`src/rtl/div_pkg.sv`:
```
// Shared types for the divider request sequencer: FSM states, result record,
// default operand width and the divide-by-zero result helper.
package div_pkg;

   localparam int unsigned DIV_DATA_W = 32;

   typedef enum logic [1:0] {
      ST_IDLE,
      ST_START,
      ST_WAIT,
      ST_HOLD
   } div_state_e;

   typedef struct packed {
      logic [DIV_DATA_W-1:0] quotient;
      logic [DIV_DATA_W-1:0] remainder;
      logic                  dbz;
      logic                  timeout;
   } div_result_t;

   // Divide by zero mirrors the RISC-V convention: all-ones quotient, dividend as remainder.
   function automatic div_result_t dbz_result(input logic [DIV_DATA_W-1:0] dividend);
      div_result_t r;
      r.quotient  = '1;
      r.remainder = dividend;
      r.dbz       = 1'b1;
      r.timeout   = 1'b0;
      return r;
   endfunction

endpackage

```
`src/rtl/div_req_fifo.sv`:
```
// Request queue for the divider sequencer. Full/empty are registered, so a
// push into an empty queue is never visible to the reader in the same cycle.
module div_req_fifo #(
   parameter int unsigned WIDTH = 64,
   parameter int unsigned DEPTH = 4
) (
   input  logic             i_clk,
   input  logic             i_rst,
   input  logic             i_push,
   input  logic [WIDTH-1:0] i_data,
   output logic             o_full,
   input  logic             i_pop,
   output logic [WIDTH-1:0] o_data,
   output logic             o_empty
);

   localparam int unsigned AW = (DEPTH > 1) ? $clog2(DEPTH) : 1;
   localparam int unsigned CW = AW + 1;

   logic [WIDTH-1:0] mem_q [DEPTH];
   logic [AW-1:0]    wr_ptr_q;
   logic [AW-1:0]    rd_ptr_q;
   logic [CW-1:0]    count_q;
   logic [CW-1:0]    count_d;
   logic             full_q;
   logic             empty_q;
   logic             push_ok;
   logic             pop_ok;

   assign push_ok = i_push & ~full_q;
   assign pop_ok  = i_pop & ~empty_q;

   always_comb begin
      count_d = count_q;
      case ({push_ok, pop_ok})
         2'b10:   count_d = count_q + 1'b1;
         2'b01:   count_d = count_q - 1'b1;
         default: count_d = count_q;
      endcase
   end

   always_ff @(posedge i_clk) begin
      if (push_ok) begin
         mem_q[wr_ptr_q] <= i_data;
      end
   end

   always_ff @(posedge i_clk) begin
      if (i_rst) begin
         wr_ptr_q <= '0;
         rd_ptr_q <= '0;
         count_q  <= '0;
         full_q   <= 1'b0;
         empty_q  <= 1'b1;
      end else begin
         if (push_ok) wr_ptr_q <= wr_ptr_q + 1'b1;
         if (pop_ok)  rd_ptr_q <= rd_ptr_q + 1'b1;
         count_q <= count_d;
         full_q  <= (count_d == CW'(DEPTH));
         empty_q <= (count_d == '0);
      end
   end

   assign o_data  = mem_q[rd_ptr_q];
   assign o_full  = full_q;
   assign o_empty = empty_q;

endmodule

```
`src/rtl/div_sequencer.sv`:
```
// Queues divide requests and feeds them one at a time to an iterative divider,
// handling divide-by-zero locally and bounding each divide with a timeout.
module div_sequencer
   import div_pkg::*;
#(
   parameter int unsigned DATA_W      = DIV_DATA_W,
   parameter int unsigned FIFO_DEPTH  = 4,
   parameter int unsigned TIMEOUT_CYC = 64
) (
   input  logic              i_clk,
   input  logic              i_rst,
   input  logic              i_req_valid,
   output logic              o_req_ready,
   input  logic [DATA_W-1:0] i_req_dividend,
   input  logic [DATA_W-1:0] i_req_divisor,
   output logic              o_div_start,
   output logic [DATA_W-1:0] o_div_dividend,
   output logic [DATA_W-1:0] o_div_divisor,
   input  logic [DATA_W-1:0] i_div_quotient,
   input  logic [DATA_W-1:0] i_div_remainder,
   input  logic              i_div_finish,
   output logic              o_res_valid,
   input  logic              i_res_ready,
   output logic [DATA_W-1:0] o_res_quotient,
   output logic [DATA_W-1:0] o_res_remainder,
   output logic              o_res_dbz,
   output logic              o_res_timeout
);

   localparam int unsigned TW = (TIMEOUT_CYC > 1) ? $clog2(TIMEOUT_CYC) : 1;
   localparam logic [TW-1:0] TMO_LAST = TW'(TIMEOUT_CYC - 1);

   div_state_e          state_q;
   logic [TW-1:0]       tmo_cnt_q;
   logic                start_q;
   logic                res_valid_q;
   div_result_t         res_q;
   logic [DATA_W-1:0]   opa_q;
   logic [DATA_W-1:0]   opb_q;

   logic                fifo_full;
   logic                fifo_empty;
   logic                fifo_pop;
   logic [2*DATA_W-1:0] fifo_rd_data;
   logic [DATA_W-1:0]   head_dividend;
   logic [DATA_W-1:0]   head_divisor;

   div_req_fifo #(
      .WIDTH (2 * DATA_W),
      .DEPTH (FIFO_DEPTH)
   ) u_fifo (
      .i_clk   (i_clk),
      .i_rst   (i_rst),
      .i_push  (i_req_valid),
      .i_data  ({i_req_dividend, i_req_divisor}),
      .o_full  (fifo_full),
      .i_pop   (fifo_pop),
      .o_data  (fifo_rd_data),
      .o_empty (fifo_empty)
   );

   assign head_dividend = fifo_rd_data[2*DATA_W-1:DATA_W];
   assign head_divisor  = fifo_rd_data[DATA_W-1:0];
   assign fifo_pop      = (state_q == ST_IDLE) && !fifo_empty;

   // Finish and result-ready are only looked at in WAIT and HOLD; elsewhere they are ignored.
   always_ff @(posedge i_clk) begin
      if (i_rst) begin
         state_q     <= ST_IDLE;
         tmo_cnt_q   <= '0;
         start_q     <= 1'b0;
         res_valid_q <= 1'b0;
         res_q       <= '0;
         opa_q       <= '0;
         opb_q       <= '0;
      end else begin
         start_q <= 1'b0;
         case (state_q)
            ST_IDLE: begin
               if (!fifo_empty) begin
                  opa_q <= head_dividend;
                  opb_q <= head_divisor;
                  if (head_divisor == '0) begin
                     res_q       <= dbz_result(head_dividend);
                     res_valid_q <= 1'b1;
                     state_q     <= ST_HOLD;
                  end else begin
                     start_q <= 1'b1;
                     state_q <= ST_START;
                  end
               end
            end
            ST_START: begin
               tmo_cnt_q <= '0;
               state_q   <= ST_WAIT;
            end
            ST_WAIT: begin
               if (i_div_finish) begin
                  res_q       <= '{quotient: i_div_quotient, remainder: i_div_remainder,
                                   dbz: 1'b0, timeout: 1'b0};
                  res_valid_q <= 1'b1;
                  state_q     <= ST_HOLD;
               end else if (tmo_cnt_q == TMO_LAST) begin
                  res_q       <= '{quotient: '0, remainder: '0, dbz: 1'b0, timeout: 1'b1};
                  res_valid_q <= 1'b1;
                  state_q     <= ST_HOLD;
               end else begin
                  tmo_cnt_q <= tmo_cnt_q + 1'b1;
               end
            end
            ST_HOLD: begin
               if (i_res_ready) begin
                  res_valid_q <= 1'b0;
                  state_q     <= ST_IDLE;
               end
            end
            default: state_q <= ST_IDLE;
         endcase
      end
   end

   assign o_req_ready     = !fifo_full;
   assign o_div_start     = start_q;
   assign o_div_dividend  = opa_q;
   assign o_div_divisor   = opb_q;
   assign o_res_valid     = res_valid_q;
   assign o_res_quotient  = res_q.quotient;
   assign o_res_remainder = res_q.remainder;
   assign o_res_dbz       = res_q.dbz;
   assign o_res_timeout   = res_q.timeout;

endmodule
```
`config.mk`:
```
export PLATFORM = ihp-sg13g2
export DESIGN_NAME = div_sequencer
export DESIGN_NICKNAME = d
export VERILOG_FILES = /design/src/rtl/div_pkg.sv /design/src/rtl/div_req_fifo.sv /design/src/rtl/div_sequencer.sv
export SDC_FILE = /design/constraint.sdc
export NUM_CORES = 1
export LEC_CHECK = 0
export BUFFER_PORTS_ARGS = -buffer_cell sg13g2_buf_2
export CAP_MARGIN = 5
export CORE_MARGIN = 20
export CORE_UTILIZATION = 53
export CTS_BUF_LIST = sg13g2_buf_2
export CTS_CLUSTER_DIAMETER = 150
export DETAILED_ROUTE_END_ITERATION = 16
export GPL_TIMING_DRIVEN = 1
export PLACE_DENSITY = 0.8
export SLEW_MARGIN = 5
export SYNTH_ARGS = -nofsm -noshare
export SYNTH_HDL_FRONTEND = slang
export SYNTH_SLANG_ARGS = --single-unit
```
`constraint.sdc`:
```
create_clock -name i_clk -period 1.5 [get_ports i_clk]
set_input_delay 0.375 -clock i_clk [delete_from_list [all_inputs] [get_ports i_clk]]
set_output_delay 0.375 -clock i_clk [all_outputs]
set_load 0.01 [all_outputs]
```
== After elaboration in Yosys (flattened, before gate mapping) ==
Memory sizes are Yosys's and may differ from the RTL's. A register that Yosys moved wholly into a read port is not among the register bits.
Cells that the tools add are included.

* Register bits after elaboration: 149
* Bits in writable memories: 256
* Input bits: 133
* Output and inout port bits: 133
* Logic and storage cells: 80
* Memories kept: 1

{| class="wikitable"
|+ Memory list
! memory !! depth !! width !! rd ports !! clocked after Yosys merged registers in !! write ports !! RTL line !! RTL
|-
| u_fifo.mem_q || 4 || 64 || 1 || 1 || 1 || div_req_fifo.sv:20 || <nowiki>logic [WIDTH-1:0] mem_q [DEPTH];</nowiki>
|}

* Add/subtract/negate cells: 5
* Equal/unequal tests: 13
* Muxes and demuxes: 26
* Bitwise gates (word level): 5
* Reductions and logical operators: 15

{| class="wikitable"
|+ Operator list
! operator !! count
|-
| 66-bit two-way mux || 4
|-
| 66-bit case mux with 2 select lines || 1
|-
| 32-bit zero test || 1
|-
| 2-bit two-way mux || 7
|-
| 6-bit two-way mux || 2
|-
| 6-bit case mux with 2 select lines || 1
|-
| 1-bit two-way mux || 8
|-
| 2-bit != test (second input constant) || 4
|-
| 2-bit case mux with 4 select lines || 1
|-
| 6-bit by 1-bit adder with 6-bit output (second input constant) || 1
|-
| 2-bit == test (second input constant) || 3
|-
| 6-bit == test (second input constant) || 1
|-
| 3-bit case mux with 2 select lines || 1
|-
| 3-bit AND reduction || 2
|-
| 5-bit AND reduction || 1
|-
| 2-bit by 1-bit adder with 2-bit output (second input constant) || 2
|-
| 2-bit by 1-bit == test with 1-bit output (second input constant) || 2
|-
| 4-bit AND reduction || 1
|-
| 2-bit nonzero test || 2
|-
| 3-bit by 1-bit adder with 3-bit output (second input constant) || 1
|-
| 3-bit == test (second input constant) || 1
|-
| 3-bit zero test || 1
|-
| 3-bit != test (second input constant) || 1
|-
| 1-bit inverter || 3
|-
| 10 further kinds || 12
|}

== Logic depth before layout (Yosys ltp) ==
Gate-level depths: netlist of the first run.

* Word-level depth: 6
* Gate-level depth with buffers: 10
* Mapped depth without buffers: 6

== Cells and area by module ==
A second synthesis of the first run with hierarchy kept.

* Cell total of the unflattened synthesis: 1406
* Area total of the unflattened synthesis: 34033.1 um^2

{| class="wikitable"
|+ Modules (own cells, without submodules)
! module !! times used !! cells an instance !! area each (um^2)
|-
| div_req_fifo || 1 || 682 || 21877.9
|-
| div_sequencer || 1 || 724 || 12155.2
|}

== Least setup slack after synthesis of the first run ==
Ideal clock, no wire load.

* Kind: flip-flop to flip-flop
* Start point: reg with a tool-made name
* End point: reg res_q (netlist bit o_res_quotient[11])
* Library setup time: 139 ps
* Arrival time: 1437 ps
* Data required time: 1361 ps
* Setup slack: -76 ps
* Stages on the path, launching flop included: 11
* Period minus slack after synthesis: 1576 ps
* Path through: dfrbpq_1 -> buf_8 -> buf_4 -> mux4_1 -> nor4_2 -> nand4_1 -> nor2_2 -> nand2_2 -> buf_8 -> buf_8 -> a221oi_1

{| class="wikitable"
|+ RTL lines
! element !! RTL line !! RTL
|-
| end signal: assignment || div_sequencer.sv:84 || <nowiki>res_q <= dbz_result(head_dividend);</nowiki>
|-
| end signal: assignment || div_sequencer.sv:99 || <nowiki>res_q <= '{quotient: i_div_quotient, remainder: i_div_remainder,</nowiki>
|-
| end signal: assignment || div_sequencer.sv:104 || <nowiki>res_q <= '{quotient: '0, remainder: '0, dbz: 1'b0, timeout: 1'b1};</nowiki>
|-
| end: declaration || div_sequencer.sv:37 || <nowiki>div_result_t res_q;</nowiki>
|}

==> out/qor.yml, run 1 <==
root_buffer: "buf_2"
coreArea_um2: 61210
grt.total_usage_pct: 10.21
antenna_found_initial: 1
final.fill_count: 2789
wl_um: 66740
path_class: "register to register"
peakVddDrop_mv: 23.16
port_buffers: 265
wl_per_cell_um: 29.69
rows: 65
preCtsSetupSlack_ns: -0.4992
violations: "setup timing"
reg2regPathDepth: 11
maxCapViolations: 0
dpl.hpwl_um: 53530
clockBufferDepth: 3
crit_path_frequent_cell: "buf_8"
critical_path.endpoint: "o_res_remainder[17]$_SDFFE_PP0P_"
io_pins: 266
critPathMaxFanout: 8
postRouteAntennaNets: 0
arrival_ns: 2.24
ys_seq_area_share_pct: 60.38
die_h_um: 289.6
slowest_stage: "dfrbpq_2"
drt_iter0_markers: 673
cp-start-kind: "register"
fmax_mhz: 524.6
start_util_pct: 53.95
fin_tns_setup_ns: -23.68
dr.pass1.iters: 4
cts_buffers: 60
crit_chain: "buf_8 -> buf_4 -> mux4_1 -> nor4_2 -> nand4_1 -> nor2_2 -> buf_8 -> nand2_2 -> buf_8 -> buf_16 -> a221oi_1"
grt_pass1_wl_um: 101200
reg2reg_setup_slack_ns: -0.41
grt_start_max_net_pins: 9
synth.avg_cell_area_um2: 24.21
status: "finished, violations left"
taps: 0
cp-end-kind: "register"
synth.distinct_cells: 33
insertedDiodeCount: 0
relSlewSlack_pct: 85.04
cts_tree: "built"
gp_congestion: 0.5878
setup_violations: 69
powerDensity_nw_per_um2: 825.2
drv_fanout: 0
insertion_delay_ns: 0.49
worst-path-buf-inv: 5
p_leak_nw: 1525
synthToLayoutAreaGrowth_pct: 23.42
fin_crit_sh_pct: 127.1
hold_viol: 0
final_nets: 2377
vias: 12760
clkTransAtPathRegs_ns: 0.09
synth_warnings: 1
clock_sinks: 407
vias_per_cell: 5.676
crit_family: "buffers and inverters"
worst_slack_ns: -0.4062
r2r-end: "o_res_remainder[17]$_SDFFE_PP0P_"
cp.required_ns: 1.83
multi_input_area_um2: 12000
die_w_um: 289.6
period_needed_ns: 1.906
dieArea_um2: 83870
hp-class: "input port to register"
max_stage_delay_ns: 0.27
final_max_slew_viol_count: 0
synth-seq-cells: 407
cp_num_cells: 11
hold_depth: 3
seq_area_um2: 19940
grt_pass1_vias: 13940
layoutNonFillerInstCount: 2248
fin_skew_ns: 0.03517
overflow: 0
rsz0062_at_grt: "yes"
drc: 0
worst_pin_slew_ns: 0.3751
htreeDepth: 3
dpl.cell_count: 2170
syn_inst: 1364
drive_gt1_share_pct: 19.71
syn_area_um2: 33020
[area by class of cell]
class	instances	area share [%]
repair buffers	528	12.84
flip-flops and latches	407	48.93
inverters	5	0.06678
clock inverters	1	0.01336
clock buffers	65	1.447
tie cells	407	7.248
multi-input cells	835	29.45
[per-stage QoR]
step	power (mW)	utilization (%)	instance area, um2	hold slack [ns]
5_1_grt	35.07	66.58	40760	0.002807
2_1_floorplan	27.27	-	36050	0.2876
3_3_place_gp	30.41	64.96	39760	0.2850
4_1_cts	33.64	66.27	40560	0.04046
3_5_place_dp	30.76	64.96	39760	0.2867
6_report	33.63	66.58	40760	0.06951
[sequential cells by signal, indices dropped and copies added, names as in the netlist, named ones only]
signal,count
o_div_dividend,32
u_fifo.mem_q,256
u_fifo.o_empty,1
u_fifo.wr_ptr_q,2
o_res_timeout,1
o_div_start,1
state_q,2
u_fifo.rd_ptr_q,2
o_res_quotient,32
o_div_divisor,32
u_fifo.count_q,3
tmo_cnt_q,6
u_fifo.o_full,1
o_res_dbz,1
o_res_remainder,32
o_res_valid,1
[worst register-to-register path, stage by stage, from the launching register on]
cell and delay, ns:
dfrbpq_2 0.27, buf_8 0.13, buf_4 0.12, mux4_1 0.26, nor4_2 0.17, nand4_1 0.15
nor2_2 0.09, buf_8 0.09, nand2_2 0.10, buf_8 0.14, buf_16 0.09, a221oi_1 0.15
[metal layers]
| metal | vias to the layer above | wire length (um) | GRT usage (%) |
|---|---|---|---|
| Metal4 | 4 | 982 | 0.06617 |
| Metal1 | 6674 | - | - |
| Metal2 | 5906 | 34270 | 24.12 |
| Metal3 | 175 | 31470 | 17.31 |
| Metal5 | - | 17 | 0 |
[layout by cell type (no fill, tap or decap), drive strengths merged, types with 8 or more instances in the layout]
master,Yosys,routed
mux2,258,258
and3,32,32
nor4,8,8
nor2,86,86
a221oi,66,66
a21oi,104,104
tiehi,1,407
nand2,166,166
buf,116,587
nor3,11,11
dfrbpq,407,407
mux4,64,64
[report_power, final]
| group | switching (mW) | internal (mW) |
|---|---|---|
| Sequential | 1.49 | 19.9 |
| Combinational | 3.99 | 5.09 |
| Clock | 2.25 | 0.862 |
| Total | 7.73 | 25.9 |
[cell usage after synthesis]
cell type	instances	share of area, %
nor2_2	1	0.033
xor2_1	5	0.22
nor2b_1	2	0.055
and4_1	1	0.044
inv_1	5	0.082
nor4_1	3	0.099
nor2_1	85	1.9
buf_16	1	0.14
dfrbpq_1	407	60
nand4_1	4	0.13
nor4_2	5	0.33
and3_1	32	1.2
mux2_1	258	14
a21oi_1	104	2.9
nand2b_1	5	0.14
nand3b_1	2	0.077
buf_2	10	0.27
buf_1	93	2.0
nand2_1	165	3.6
and2_1	4	0.11
a21o_1	3	0.12
a221oi_1	66	2.9
buf_4	1	0.044
mux4_1	64	7.4
buf_8	11	0.79
nand3_1	1	0.027
nand2_2	1	0.033
xnor2_1	5	0.22
nor3_1	11	0.30
tiehi	1	0.022
or3_1	1	0.038
a22oi_1	4	0.13
o21ai_1	3	0.082
[worst min path at each step]
stage,from,end,slack [ns]
floorplan,tmo_cnt_q[5]$_SDFFE_PP0P_,tmo_cnt_q[5]$_SDFFE_PP0P_,0.29
global placement,o_div_divisor[27]$_SDFFE_PP0P_,o_div_divisor[27]$_SDFFE_PP0P_,0.28
global route,i_div_quotient[30],o_res_quotient[30]$_SDFFE_PP0P_,0.003
finish,i_div_quotient[20],o_res_quotient[20]$_SDFFE_PP0P_,0.07
CTS,i_div_quotient[6],o_res_quotient[6]$_SDFFE_PP0P_,0.04
detailed placement,o_div_divisor[12]$_SDFFE_PP0P_,o_div_divisor[12]$_SDFFE_PP0P_,0.29
[logic make-up after synthesis]
| family | count (synthesis) | share of synthesized area, % |
|---|---|---|
| other cells | 1 | 0.02198 |
| simple gates | 323 | 8.143 |
| flops | 407 | 60.38 |
| compound gates | 180 | 6.087 |
| mux | 322 | 21.56 |
| xor+xnor | 10 | 0.4396 |
| buf+inv | 121 | 3.368 |
[what timing repair did]
action                                 4_1_cts  5_1_grt
hold buffers                                 0        6
endpoints found under the hold margin        0        6
resized for setup                           25        8
setup buffers                                5        1
gates cloned                                 0        0
setup endpoints to repair                   92       84
pin swaps                                   27       20
No activity file was read; power rests on OpenSTA's default activity.
==> run 2, diff against run 1 <==
--- a/config.mk
+++ b/config.mk
@@ -14,6 +14,7 @@
 export DETAILED_ROUTE_END_ITERATION = 16
 export GPL_TIMING_DRIVEN = 1
 export PLACE_DENSITY = 0.8
+export REMOVE_ABC_BUFFERS = 1
 export SLEW_MARGIN = 5
 export SYNTH_ARGS = -nofsm -noshare
 export SYNTH_HDL_FRONTEND = slang
==> constraint.sdc (replaced) <==
create_clock -name i_clk -period 1.7 [get_ports i_clk]
set_input_delay 0.425 -clock i_clk [delete_from_list [all_inputs] [get_ports i_clk]]
set_output_delay 0.425 -clock i_clk [all_outputs]
set_load 0.01 [all_outputs]
==> out/qor.yml, run 2 (synthesized netlist as in run 1, its figures left out) <==
wl_metal2_um: 34440  # was 34270 um
hp-class: "input port to register"  # unchanged
setup_violations: 67  # was 69
taps: 0  # unchanged
clock_power_share_pct: 9.4  # was 9.3%
cts_tree: "built"  # unchanged
cts_buffers: 60  # unchanged
peakVddDrop_mv: 11.46  # was 23.16 mV
swShare_pct: 22.90  # was 22.99%
final.fill_count: 2750  # was 2789
powerDensity_nw_per_um2: 724.8  # was 825.2 nW/um2
insertedDiodeCount: 0  # unchanged
fin_area_um2: 40800  # was 40760 um2
postPlaceCellArea_um2: 39520  # was 39760 um2
fmax_mhz: 522.7  # was 524.6 MHz
root_buffer: "buf_2"  # unchanged
grt_pass1_vias: 13850  # was 13940
final_max_slew_viol_count: 0  # unchanged
dpl.cell_count: 2146  # was 2170
fin_crit_sh_pct: 112.5  # was 127.1%
metal4_length_um: 1541  # was 982 um
mostFrequentLayoutCell: "tiehi"  # unchanged
dr_wl_metal3_um: 31540  # was 31470 um
htreeDepth: 3  # unchanged
rows: 65  # unchanged
clkTransAtPathRegs_ns: 0.09  # about the same
dieArea_um2: 83870  # unchanged
whs_ns: 0.08761  # was 0.06951 ns
multi_input_area_um2: 12000  # about the same
insertion_delay_ns: 0.52  # was 0.49 ns
holdBufCountCts: 0  # unchanged
die_h_um: 289.6  # unchanged
antenna_found_initial: 1  # unchanged
drc: 0  # unchanged
hold_viol: 0  # unchanged
drt_iter0_markers: 558  # was 673
io_pins: 266  # unchanged
critPathMaxFanout: 6  # was 8
p_seq_share_pct: 63.9  # was 63.7%
die_w_um: 289.6  # unchanged
maxCapViolations: 0  # unchanged
layoutNonFillerInstCount: 2225  # was 2248
period_needed_ns: 1.913  # was 1.906 ns
clockBufferDepth: 3  # unchanged
top_register: "u_fifo.mem_q"  # unchanged
wl_per_cell_um: 30.35  # was 29.69 um
grt_start_max_net_pins: 9  # unchanged
overflow: 0  # unchanged
dr.pass1.iters: 5  # was 4
path_class: "register to register"  # unchanged
status: "finished, violations left"  # unchanged
final_cell_mix: "tiehi (407), dfrbpq_1 (405), buf_2 (380)"  # was tiehi (407), dfrbpq_1 (405), buf_2 (379)
cp-start-kind: "register"  # unchanged
postRouteAntennaNets: 0  # unchanged
seq_area_um2: 19940  # unchanged
start_util_pct: 53.95  # unchanged
vias: 12710  # was 12760
wl_um: 67530  # was 66740 um
relSlewSlack_pct: 86.84  # was 85.04%
final_nets: 2354  # was 2377
largest_reg_flops: 256  # unchanged
grt.total_usage_pct: 10.26  # was 10.21%
worst_slack_ns: -0.2130  # was -0.4062 ns
drive_gt1_share_pct: 20.18  # was 19.71%
grt_pass1_wl_um: 101800  # was 101200 um
port_buffers: 265  # unchanged
cp.required_ns: 2.03  # was 1.83 ns
arrival_ns: 2.25  # was 2.24 ns
synthToLayoutAreaGrowth_pct: 23.55  # was 23.42%
drv_fanout: 0  # unchanged
p_leak_nw: 1538  # was 1525 nW
clock_sinks: 407  # unchanged
dpl.hpwl_um: 54090  # was 53530 um
p_total_mw: 29.57  # was 33.63 mW
cp-end-kind: "register"  # unchanged
gp_congestion: 0.5819  # was 0.5878
internal-power_mw: 22.80  # was 25.90 mW
violations: "setup timing"  # unchanged
preCtsSetupSlack_ns: -0.3797  # was -0.4992 ns
worst_pin_slew_ns: 0.3299  # was 0.3751 ns
vias_per_cell: 5.713  # was 5.676
pwr-share-comb_pct: 26.7  # was 27.0%
fin_skew_ns: 0.04641  # was 0.03517 ns
coreArea_um2: 61210  # unchanged
power.switching_mw: 6.772  # was 7.732 mW
rsz0062_at_grt: "yes"  # unchanged
run 2: cell types whose count changed in the layout (fill, tap and decap cells not counted):
| cell | previous run | this run |
|---|---|---|
| buf_8 | 28 | 30 |
| a21o_2 | 0 | 1 |
| buf_16 | 5 | 12 |
| buf_2 | 379 | 380 |
| a21o_1 | 3 | 2 |
| buf_1 | 157 | 135 |
| buf_4 | 18 | 13 |
| dlygate4sd3_1 | 6 | 0 |
run 2: final timing paths:
path / from / endpoint / slack, ns / depth (start not counted)
setup / recovery: register / o_res_quotient[8]$_SDFFE_PP0P_ / -0.21 / 13
hold / removal: i_div_quotient[2] / o_res_quotient[2]$_SDFFE_PP0P_ / 0.09 / 3
setup reg to reg: register / o_res_quotient[8]$_SDFFE_PP0P_ / -0.21 / 13
hold reg to reg: o_div_divisor[15]$_SDFFE_PP0P_ / o_div_divisor[15]$_SDFFE_PP0P_ / 0.31 / 2
run 2: worst max-delay path, cell delays in order (launching register included):
cell and delay, ns:
dfrbpq_2 0.25, buf_8 0.12, buf_16 0.09, mux4_1 0.25, nor4_2 0.16, nand4_1 0.14
buf_4 0.11, nor2_2 0.06, buf_8 0.09, nand2_2 0.05, buf_8 0.11, buf_16 0.09
buf_16 0.07, a221oi_1 0.16
run 2: routing by layer:
| metal | vias to the layer above | track usage, % | part of all wire [%] |
|---|---|---|---|
| Metal1 | 6628 | - | - |
| Metal2 | 5843 | 24.34 | 51 |
| Metal3 | 239 | 17.30 | 47 |
| Metal4 | 2 | 0.07635 | 2.3 |
| Metal5 | - | 0 | 0.021 |
run 2: power by group through the flow:
stage	registers, mW	logic [mW]	clock network, mW
2_1_floorplan	19.1	5.53	0
3_3_place_gp	19.1	7.46	0
3_5_place_dp	19.2	7.66	0
4_1_cts	18.9	7.91	2.78
5_1_grt	19.1	8.56	3.09
6_report	18.9	7.90	2.77
run 2: layout make-up:
| cell class | instances | share of cell area, % |
|---|---|---|
| Clock buffer | 65 | 1.445 |
| Clock inverter | 1 | 0.01334 |
| Inverter | 5 | 0.06671 |
| Multi-Input combinational cell | 835 | 29.42 |
| Sequential cell | 407 | 48.88 |
| Tie cell | 407 | 7.240 |
| Timing Repair Buffer | 505 | 12.94 |
run 2: repair_timing:
action	4_1_cts	5_1_grt
pin swaps	29	19
setup buffers	14	2
setup endpoints to repair	83	79
gates resized for setup	49	5
run 2: stage by stage:
stage / setup TNS, ns / util [%]
after floorplan: -704.70 / -
after global placement: -18.56 / 64.57
after detailed placement: -23.10 / 64.57
after CTS: -10.13 / 66.59
after global routing: -17.57 / 66.66
final: -9.742 / 66.66
